### config.mk
export PLATFORM = asap7
export DESIGN_NAME = display_scan
export DESIGN_NICKNAME = d
export VERILOG_FILES = /design/src/rtl/display_scan.sv
export SDC_FILE = /design/constraint.sdc
export NUM_CORES = 1
export LEC_CHECK = 0
export BUFFER_PORTS_ARGS = -buffer_cell BUFx4_ASAP7_75t_R
export CORE_UTILIZATION = 40
export CORNER = BC
export CTS_CLUSTER_DIAMETER = 10
export DETAILED_ROUTE_END_ITERATION = 10
export PLACE_DENSITY = 0.58
export SLEW_MARGIN = 20
export SYNTH_ARGS = -nofsm -noshare
export SYNTH_HDL_FRONTEND = slang
export SYNTH_SLANG_ARGS = --single-unit
### constraint.sdc
# times in ps, capacitances in fF
create_clock -name clk -period 220 [get_ports clk]
set_clock_uncertainty 10 [all_clocks]
set_input_delay 33 -clock clk [delete_from_list [all_inputs] [get_ports clk]]
set_output_delay 33 -clock clk [all_outputs]
set_load 0.5 [all_outputs]
### src/rtl/display_scan.sv
// Four-digit multiplexed 7-segment scanner: shadows BCD digits on load, rotates
// one active-low digit enable per DIV clocks, with optional leading-zero blanking.
module display_scan #(
    parameter int DIV = 50000
) (
    input  logic       clk,
    input  logic       rst,
    input  logic [3:0] bcd_th,
    input  logic [3:0] bcd_hun,
    input  logic [3:0] bcd_ten,
    input  logic [3:0] bcd_one,
    input  logic       load,
    input  logic       blank_lz,
    output logic [6:0] seg,
    output logic [3:0] an
);

    localparam int CW = $clog2(DIV);
    localparam logic [CW-1:0] LAST = CW'(DIV - 1);

    logic [3:0]    sh_th;
    logic [3:0]    sh_hun;
    logic [3:0]    sh_ten;
    logic [3:0]    sh_one;
    logic [CW-1:0] div_cnt;
    logic [1:0]    idx;
    logic          tick;
    logic [3:0]    digit;
    logic          blank;
    logic [6:0]    seg_next;
    logic [3:0]    an_next;

    assign tick = (div_cnt == LAST);

    // Active-low abcdefg patterns; anything outside 0..9 renders as a dash.
    function automatic logic [6:0] encode(input logic [3:0] d);
        logic [6:0] s;
        case (d)
            4'd0:    s = 7'h01;
            4'd1:    s = 7'h4F;
            4'd2:    s = 7'h12;
            4'd3:    s = 7'h06;
            4'd4:    s = 7'h4C;
            4'd5:    s = 7'h24;
            4'd6:    s = 7'h20;
            4'd7:    s = 7'h0F;
            4'd8:    s = 7'h00;
            4'd9:    s = 7'h04;
            default: s = 7'h7E;
        endcase
        return s;
    endfunction

    // A slot is blank only when its digit and every more-significant digit are zero.
    always_comb begin
        digit = sh_one;
        blank = 1'b0;
        case (idx)
            2'd0: begin
                digit = sh_one;
                blank = 1'b0;
            end
            2'd1: begin
                digit = sh_ten;
                blank = (sh_th == 4'd0) && (sh_hun == 4'd0) && (sh_ten == 4'd0);
            end
            2'd2: begin
                digit = sh_hun;
                blank = (sh_th == 4'd0) && (sh_hun == 4'd0);
            end
            default: begin
                digit = sh_th;
                blank = (sh_th == 4'd0);
            end
        endcase
        blank    = blank && blank_lz;
        seg_next = blank ? 7'h7F : encode(digit);
        an_next  = blank ? 4'hF : ~(4'b0001 << idx);
    end

    always_ff @(posedge clk) begin
        if (rst) begin
            sh_th   <= 4'd0;
            sh_hun  <= 4'd0;
            sh_ten  <= 4'd0;
            sh_one  <= 4'd0;
            div_cnt <= '0;
            idx     <= 2'd0;
            seg     <= 7'h7F;
            an      <= 4'hF;
        end else begin
            if (load) begin
                sh_th  <= bcd_th;
                sh_hun <= bcd_hun;
                sh_ten <= bcd_ten;
                sh_one <= bcd_one;
            end
            if (tick) begin
                div_cnt <= '0;
                idx     <= idx + 2'd1;
            end else begin
                div_cnt <= div_cnt + CW'(1);
            end
            seg <= seg_next;
            an  <= an_next;
        end
    end

endmodule

### asap7_excerpts/config.mk
# Excerpt of asap7/config.mk
# The design's config.mk overrides what is set with ?=.
export DONT_USE_CELLS          = *x1p*_ASAP7* *xp*_ASAP7*
export DONT_USE_CELLS          += SDF* ICG*
export IO_PLACER_H             ?= M4
export IO_PLACER_V             ?= M5
export MIN_ROUTING_LAYER       ?= M2
export MIN_CLK_ROUTING_LAYER   ?= M4
export MAX_ROUTING_LAYER       ?= M7
### asap7_excerpts/tech.lef
# Excerpt of asap7/lef/asap7_tech_1x_201209.lef
LAYER M1
  TYPE ROUTING ;
  DIRECTION VERTICAL ;
  PITCH 0.036 ;
  WIDTH 0.018 ;
END M1
LAYER M2
  TYPE ROUTING ;
  DIRECTION HORIZONTAL ;
  WIDTH 0.018 ;
  PITCH 0.045 0.036 ;
END M2
LAYER M3
  TYPE ROUTING ;
  DIRECTION VERTICAL ;
  PITCH 0.036 ;
  WIDTH 0.018 ;
END M3
LAYER M4
  TYPE ROUTING ;
  DIRECTION HORIZONTAL ;
  PITCH 0.048 ;
  WIDTH 0.024 ;
END M4
LAYER M5
  TYPE ROUTING ;
  DIRECTION VERTICAL ;
  PITCH 0.048 ;
  WIDTH 0.024 ;
END M5
LAYER M6
  TYPE ROUTING ;
  DIRECTION HORIZONTAL ;
  PITCH 0.064 ;
  WIDTH 0.032 ;
END M6
LAYER M7
  TYPE ROUTING ;
  DIRECTION VERTICAL ;
  PITCH 0.064 ;
  WIDTH 0.032 ;
  TYPE ROUTING ;
  DIRECTION VERTICAL ;
END M7
# Excerpt of asap7/lef/asap7sc7p5t_28_R_1x_220121a.lef
SITE asap7sc7p5t
  CLASS CORE ;
  SIZE 0.054 BY 0.270 ;
END asap7sc7p5t
### asap7_excerpts/setRC.tcl
# Excerpt of asap7/setRC.tcl
# Resistance in kohm and capacitance in fF, per um of wire. Final timing uses extracted values instead.
set_layer_rc -layer M2 -resistance 4.62311E-02 -capacitance 1.84542E-01
set_layer_rc -layer M3 -resistance 3.63251E-02 -capacitance 1.53955E-01
set_layer_rc -layer M4 -resistance 2.03083E-02 -capacitance 1.89434E-01
set_layer_rc -layer M5 -resistance 1.93005E-02 -capacitance 1.71593E-01
set_layer_rc -layer M6 -resistance 1.18619E-02 -capacitance 1.76146E-01
set_layer_rc -layer M7 -resistance 1.25311E-02 -capacitance 1.47030E-01
set_wire_rc -signal -resistance 3.23151E-02 -capacitance 1.73323E-01
set_wire_rc -clock -resistance 5.13971E-02 -capacitance 1.44549E-01
### asap7_excerpts/cells.lib
/* Parts of the Liberty data used for synthesis and timing (excerpt, values as in the source). It
   holds, for a selection of cell families, the type with the most instances after synthesis. Some
   cells of the worst setup path after synthesis are included. Some of that path's arcs have their
   delay table, in full. Units and nominal conditions, the same in each file, are given once. Other
   cells, attributes and tables are omitted. */
/* asap7/lib/NLDM/asap7sc7p5t_INVBUF_RVT_FF_nldm_220122.lib.gz */
library (asap7sc7p5t_INVBUF_RVT_FF_nldm_211120) {
  delay_model : table_lookup;
  capacitive_load_unit (1,ff);
  leakage_power_unit : "1pW";
  time_unit : "1ps";
  voltage_unit : "1V";
  nom_temperature : 0;
  nom_voltage : 0.77;
  operating_conditions (PVT_0P77V_0C) {
    process : 1;
    temperature : 0;
    voltage : 0.77;
  }
  cell (INVx1_ASAP7_75t_R) {
    area : 0.04374;
    leakage_power () {
      value : 32.6162;
    }
    pin (Y) {
      direction : output;
      function : "!A";
    }
    pin (A) {
      direction : input;
      capacitance : 0.683716;
    }
  }
}
/* asap7/lib/NLDM/asap7sc7p5t_OA_RVT_FF_nldm_211120.lib.gz */
library (asap7sc7p5t_OA_RVT_FF_nldm_211120) {
  cell (OA211x2_ASAP7_75t_R) {
    area : 0.11664;
    leakage_power () {
      value : 109.87;
    }
    pin (Y) {
      direction : output;
      function : "(A1 * B * C) + (A2 * B * C)";
    }
    pin (A1) {
      direction : input;
      capacitance : 0.541166;
    }
    pin (A2) {
      direction : input;
      capacitance : 0.570419;
    }
    pin (B) {
      direction : input;
      capacitance : 0.437017;
    }
    pin (C) {
      direction : input;
      capacitance : 0.447261;
    }
  }
}
/* asap7/lib/NLDM/asap7sc7p5t_SIMPLE_RVT_FF_nldm_211120.lib.gz */
library (asap7sc7p5t_SIMPLE_RVT_FF_nldm_250407) {
  lu_table_template (delay_template_7x7) {
    variable_1 : input_net_transition;
    variable_2 : total_output_net_capacitance;
  }
  cell (AND3x1_ASAP7_75t_R) {
    area : 0.08748;
    cell_leakage_power : 64.4823;
    leakage_power () {
      value : 64.4823;
    }
    pin (Y) {
      direction : output;
      function : "(A * B * C)";
    }
    pin (A) {
      direction : input;
      capacitance : 0.653322;
    }
    pin (B) {
      direction : input;
      capacitance : 0.612447;
    }
    pin (C) {
      direction : input;
      capacitance : 0.645417;
    }
  }
  cell (NAND2x1_ASAP7_75t_R) {
    area : 0.08748;
    cell_leakage_power : 73.0228;
    leakage_power () {
      value : 73.0228;
    }
    pin (Y) {
      direction : output;
      function : "(!A) + (!B)";
    }
    pin (A) {
      direction : input;
      capacitance : 1.07898;
    }
    pin (B) {
      direction : input;
      capacitance : 1.08055;
    }
  }
  cell (OR5x1_ASAP7_75t_R) {
    area : 0.11664;
    pin (Y) {
      direction : output;
      function : "(A) + (B) + (C) + (D) + (E)";
      timing () {
        related_pin : "A";
        timing_sense : positive_unate;
        timing_type : combinational;
        cell_fall (delay_template_7x7) {
          index_1 ("5, 10, 20, 40, 80, 160, 320");
          index_2 ("0.72, 1.44, 2.88, 5.76, 11.52, 23.04, 46.08");
          values ( \
            "24.8194, 27.9999, 33.1568, 41.6579, 56.3827, 83.6684, 137.092", \
            "25.8202, 29.002, 34.1527, 42.6577, 57.3906, 84.6676, 138.089", \
            "28.3299, 31.511, 36.6507, 45.1517, 59.8698, 87.1713, 140.596", \
            "33.325, 36.5633, 41.723, 50.2192, 64.9971, 92.2677, 145.692", \
            "40.8286, 43.9722, 49.1674, 57.8134, 72.8704, 100.342, 153.745", \
            "52.126, 55.4229, 60.6812, 69.2225, 84.1494, 111.89, 165.642", \
            "69.5679, 73.1669, 78.7508, 87.554, 102.501, 129.991, 183.79" \
          );
        }
      }
    }
    pin (A) {
      direction : input;
      capacitance : 0.56734;
    }
    pin (B) {
      direction : input;
      capacitance : 0.522478;
    }
    pin (C) {
      direction : input;
      capacitance : 0.520474;
    }
    pin (D) {
      direction : input;
      capacitance : 0.52088;
    }
    pin (E) {
      direction : input;
      capacitance : 0.561649;
    }
  }
  cell (XNOR2x1_ASAP7_75t_R) {
    area : 0.17496;
    pin (Y) {
      direction : output;
      function : "(A * B) + (!A * !B)";
      timing () {
        related_pin : "B";
        timing_sense : non_unate;
        timing_type : combinational;
        cell_rise (delay_template_7x7) {
          index_1 ("5, 10, 20, 40, 80, 160, 320");
          index_2 ("0.72, 1.44, 2.88, 5.76, 11.52, 23.04, 46.08");
          values ( \
            "7.48955, 9.42992, 13.1912, 20.5606, 35.1665, 64.327, 122.584", \
            "8.69749, 10.626, 14.3929, 21.7887, 36.4105, 65.5635, 123.844", \
            "10.4827, 12.7339, 16.782, 24.187, 38.8596, 68.0303, 126.346", \
            "13.1471, 15.8437, 20.5617, 28.8471, 43.7112, 72.9112, 131.223", \
            "17.0647, 20.4156, 26.1903, 36.0884, 52.9014, 82.6742, 141.003", \
            "23.2177, 27.3522, 34.4944, 46.808, 66.8938, 101.004, 160.736", \
            "32.6497, 38.0876, 47.2901, 62.5635, 87.5743, 128.546, 197.043" \
          );
        }
      }
    }
    pin (A) {
      direction : input;
      capacitance : 1.68122;
    }
    pin (B) {
      direction : input;
      capacitance : 1.69924;
    }
  }
}
/* asap7/lib/NLDM/asap7sc7p5t_SEQ_RVT_FF_nldm_220123.lib */
library (asap7sc7p5t_SEQ_RVT_FF_nldm_220123) {
  lu_table_template (delay_template_7x7) {
    variable_1 : input_net_transition;
    variable_2 : total_output_net_capacitance;
  }
  cell (DFFHQNx1_ASAP7_75t_R) {
    area : 0.2916;
    leakage_power () {
      value : 150.698;
    }
    pin (QN) {
      direction : output;
      function : "IQN";
      timing () {
        related_pin : "CLK";
        timing_sense : non_unate;
        timing_type : rising_edge;
        cell_fall (delay_template_7x7) {
          index_1 ("5, 10, 20, 40, 80, 160, 320");
          index_2 ("0.72, 1.44, 2.88, 5.76, 11.52, 23.04, 46.08");
          values ( \
            "32.221, 35.789, 41.5655, 50.4255, 65.2031, 92.4605, 145.878", \
            "33.746, 37.3171, 43.095, 51.954, 66.7169, 93.9906, 147.409", \
            "36.461, 40.0331, 45.8049, 54.6668, 69.46, 96.7046, 150.123", \
            "40.3932, 43.9543, 49.7248, 58.5865, 73.3693, 100.627, 154.045", \
            "45.564, 49.1282, 54.8955, 63.7651, 78.5317, 105.809, 159.231", \
            "52.3004, 55.8437, 61.6145, 70.4879, 85.2735, 112.537, 165.966", \
            "60.604, 64.1543, 69.9242, 78.7897, 93.5819, 120.861, 174.31" \
          );
        }
      }
    }
    pin (CLK) {
      direction : input;
      capacitance : 0.52201;
    }
    pin (D) {
      direction : input;
      capacitance : 0.62135;
    }
    ff (IQN,IQNN) {
      clocked_on : "CLK";
      next_state : "!D";
    }
  }
}
# Cells and area after synthesis, for the excerpt's cell types
[synth_cells_by_type]
columns = ["lib_cell", "count", "total_area_um2"]
rows = [
  ["DFFHQNx1", 45, 13.122],
  ["NAND2x1", 34, 2.974],
  ["INVx1", 24, 1.050],
  ["OA211x2", 20, 2.333],
  ["AND3x1", 15, 1.312],
  ["XNOR2x1", 1, 0.175],
  ["OR5x1", 1, 0.117],
  ["types not in the excerpt (25)", 92, 10.221],
  ["all cells", 232, 31.303],
]

# Cell delays on the worst setup path before layout
# OpenSTA, ideal clock, no wires.
[synth_path_start]
kind = "flip-flop to flip-flop"
launch_clk_at_ps = 0.0
[synth_path_arcs]
columns = ["lib_cell", "pins", "edge_in_out", "input_slew_ps", "output_load_fF", "arc_delay_ps", "out_arrival_ps"]
rows = [
  ["DFFHQNx1", "CLK -> QN", "rise -> fall", 0.0, 4.65, 45.5, 45.5],
  ["OR5x1", "A -> Y", "fall -> fall", 33.0, 4.13, 43.6, 89.1],
  ["OR4x1", "B -> Y", "fall -> fall", 28.7, 2.90, 36.2, 125.3],
  ["OR3x1", "C -> Y", "fall -> fall", 21.1, 2.30, 27.6, 152.9],
  ["XNOR2x1", "B -> Y", "fall -> rise", 16.4, 0.58, 9.4, 162.3],
  ["AND2x2", "B -> Y", "rise -> rise", 12.2, 0.62, 15.2, 177.5],
]
[synth_path_end]
arrival_ps = 177.5
required_ps = 195.0
path_slack_ps = 17.5

==> results.sh <==
export IMPL_synthToLayoutAreaGrowth_pct=16.26
export IMPL_yosysMostFrequentCell="DFFHQNx1"
export IMPL_die_w_um=10.85
export IMPL_drt_initial_drc_count=34
export IMPL_routed_wl_um=485
export IMPL_ys_warnings_count=1
export IMPL_worstSetupPathType="reg2reg"
export IMPL_clk_latency_ps=41
export IMPL_coreArea_um2=76.05
export IMPL_final_area_um2=36.39
export IMPL_grt_usage=0.05270
export IMPL_placed_area_um2=35.76
export IMPL_yosysTopAreaCellShare=0.4192
export IMPL_die_area_um2=117.6
export IMPL_hold_path_endpoint="sh_one[1]"
export IMPL_seq_area_um2=13.12
export IMPL_r2r_slack_ps=16
export IMPL_max_cap_violations=0
export IMPL_root_buffer="BUFx2"
export IMPL_fmax_mhz=4890
export IMPL_grt_overflow_total=0
export IMPL_rsz0062_at_grt="false"
export IMPL_finalPower_uw=573.0
export IMPL_netlist_area_um2=31.30
export IMPL_synthTopCellsByArea="DFFHQNx1 42%, NAND2x1 9.5%, OA211x2 7.5%"
export IMPL_dp_cells=321
export IMPL_fin_ws_ps=15.51
export IMPL_status="complete, no violations"
export IMPL_gp_congestion=0.5352
export IMPL_cp_arrival_ps=229
export IMPL_yosysTopAreaCell="DFFHQNx1"
export IMPL_fin_crit_sh=0.9295
export IMPL_synth_nets=252
export IMPL_fin_nets=284
export IMPL_numCtsBuffers=5
export IMPL_cts_tree="built"
export IMPL_holdCritStartpoint="bcd_one[1]"
export IMPL_r2r_end="div_cnt[15]"
export IMPL_grt_pass1_vias=1886
export IMPL_fin_crit_ps=204.5
export IMPL_multi_input_comb_area_um2=15.78
export IMPL_viasPerCell=6.155
export IMPL_required_ps=245
export IMPL_drt_antenna_violating_nets=0
export IMPL_grt_pass1_wl_um=829
export IMPL_hold_depth=2
export IMPL_crit_path_start_kind="flop"
export IMPL_tightest_slew_ps=82.29
export IMPL_grt_max_degree=33
export IMPL_slew_limit_headroom=0.7428
export IMPL_worstRegToRegCells=5
export IMPL_antenna_cells=0
export IMPL_dpl_hpwl_um=372.1
export IMPL_cts_max_path_buffers=2
export IMPL_rows=32
export IMPL_drc=0
export IMPL_synthCells=232
export IMPL_clock_sinks=45
export IMPL_hold_viol=0
export IMPL_routedWlPerCell_um=1.474
export IMPL_htreeDepth=2
export IMPL_cts_resized=0
export IMPL_r2r_start="div_cnt[2]"
export IMPL_ir_worst_vdd_mv=2.998
export IMPL_cellLeakagePower_uw=0.02235
export IMPL_cts_setup_buffers=0
export IMPL_synthTopCellsByCount="45 x DFFHQNx1, 34 x NAND2x1, 24 x INVx1"
export IMPL_fillers=404
export IMPL_postCtsHoldBufs=0
export IMPL_finalNonFillerCells=329
export IMPL_critPathMaxFanout=6
export IMPL_synth_seq_cells=45
export IMPL_avgSynthCellArea_um2=0.1349
export IMPL_setup_tns_ps=0
export IMPL_clk_pin_slew_worst_paths_ps=31
export IMPL_synth_async_sr_flop_share=0
export IMPL_synth_ff_type="DFFHQNx1"
export IMPL_power_density_nw_per_um2=15740
export IMPL_min_path_type="in2reg"
export IMPL_io_pins=31
export IMPL_initial_core_util=0.4116
export IMPL_die_h_um=10.85
export IMPL_worst_setup_path_end_kind="flop"
export IMPL_drive_above_1_share=0.3623
export IMPL_setup_viol=0
export IMPL_drtPass1Iterations=2
export IMPL_num_vias=2025
export IMPL_post_place_ws_ps=13.12
export IMPL_yosysSeqAreaShare=0.4192
export IMPL_synth_distinct_cells=32
export IMPL_drv_slew=0
export IMPL_io_buffers=30
[worst max-delay path, stage by stage (launching register included)]
cell	delay, ps
DFFHQNx1	49
OR5x1	47
OR4x1	38
OR3x1	28
XNOR2x1	10
AND2x2	15
[registers in the layout (all words and copies together) (netlist names)]
name	flops
sh_hun	4
idx	2
sh_ten	4
seg	7
an	4
sh_th	4
div_cnt	16
sh_one	4
[cells in the final DEF, fill, tap and decap left out]
cell / netlist / final
AND2x2: 9 / 9
AND3x1: 15 / 15
AND4x1: 6 / 6
AND5x1: 1 / 1
AO211x2: 5 / 5
AO21x1: 9 / 9
AO21x2: 1 / 1
AO221x1: 1 / 1
AO31x2: 1 / 1
AOI211x1: 4 / 4
AOI21x1: 1 / 1
AOI22x1: 1 / 1
BUFx2: 8 / 6
BUFx3: 0 / 6
BUFx4: 0 / 30
BUFx4f: 1 / 1
BUFx6f: 4 / 2
DFFHQNx1: 45 / 45
INVx1: 24 / 24
INVx3: 1 / 2
NAND2x1: 34 / 34
NOR2x1: 4 / 4
OA211x2: 20 / 20
OA21x2: 4 / 4
OAI21x1: 5 / 5
OAI22x1: 2 / 2
OR2x2: 6 / 6
OR3x1: 12 / 12
OR4x1: 3 / 3
OR4x2: 1 / 1
OR5x1: 1 / 1
XNOR2x1: 1 / 1
XNOR2x2: 1 / 1
XOR2x2: 1 / 1
[cell families (layout without fill, tap and decap cells)]
logic type             after synthesis  after routing  synth area share
AND/OR/NAND/NOR                     92             92            0.2641
AO/OA/AOI/OAI                       54             54            0.2240
flip-flops                          45             45            0.4192
buffers and inverters               38             71           0.07685
XOR/XNOR                             3              3           0.01584
[layout make-up]
type / instances / area share
clock buffers: 7 / 0.01522
clock inverters: 1 / 0.002003
inverters: 25 / 0.03085
multi-input cells: 149 / 0.4335
flip-flops and latches: 45 / 0.3606
well taps: 64 / 0.05128
repair buffers: 38 / 0.1066
[layer usage]
layer / up-vias / GRT usage / part of all wire / wire length (um)
M7: - / 0 / 0 / 0
M6: 0 / 0 / 0 / 0
M4: 16 / 0.01705 / 0.060 / 29
M5: 0 / 0.02465 / 0.037 / 18
M3: 79 / 0.08822 / 0.42 / 204
M1: 862 / - / - / -
M2: 1068 / 0.1307 / 0.48 / 232
[how the worst max path moves through the flow]
stage / depth (start not counted) / slack (ps) / startpoint / endpoint
6_report: 5 / 16 / div_cnt[2] / div_cnt[15]
5_1_grt: 5 / 10 / div_cnt[2] / div_cnt[15]
4_1_cts: 5 / 16 / div_cnt[2] / div_cnt[15]
3_5_place_dp: 5 / 13 / div_cnt[2] / div_cnt[15]
3_3_place_gp: 5 / 16 / div_cnt[2] / div_cnt[15]
2_1_floorplan: 5 / 17 / div_cnt[0] / div_cnt[15]
[report_power, final]
| part | internal [uW] | leakage [uW] | switching, uW |
|---|---|---|---|
| registers | 322 | 0.00703 | 11.6 |
| clock network | 50.2 | 0.000397 | 98.7 |
| logic | 54.4 | 0.0149 | 36.4 |
| total | 426 | 0.0223 | 147 |
[through the flow]
| step | hold WS (ps) | utilization |
|---|---|---|
| 2_1_floorplan | 33.71 | - |
| 3_3_place_gp | 37.70 | 0.4703 |
| 3_5_place_dp | 37.72 | 0.4703 |
| 4_1_cts | 3.764 | 0.4785 |
| 5_1_grt | 1.164 | 0.4785 |
| 6_report | 4.250 | 0.4785 |
(Power assumes the default switching activity.)
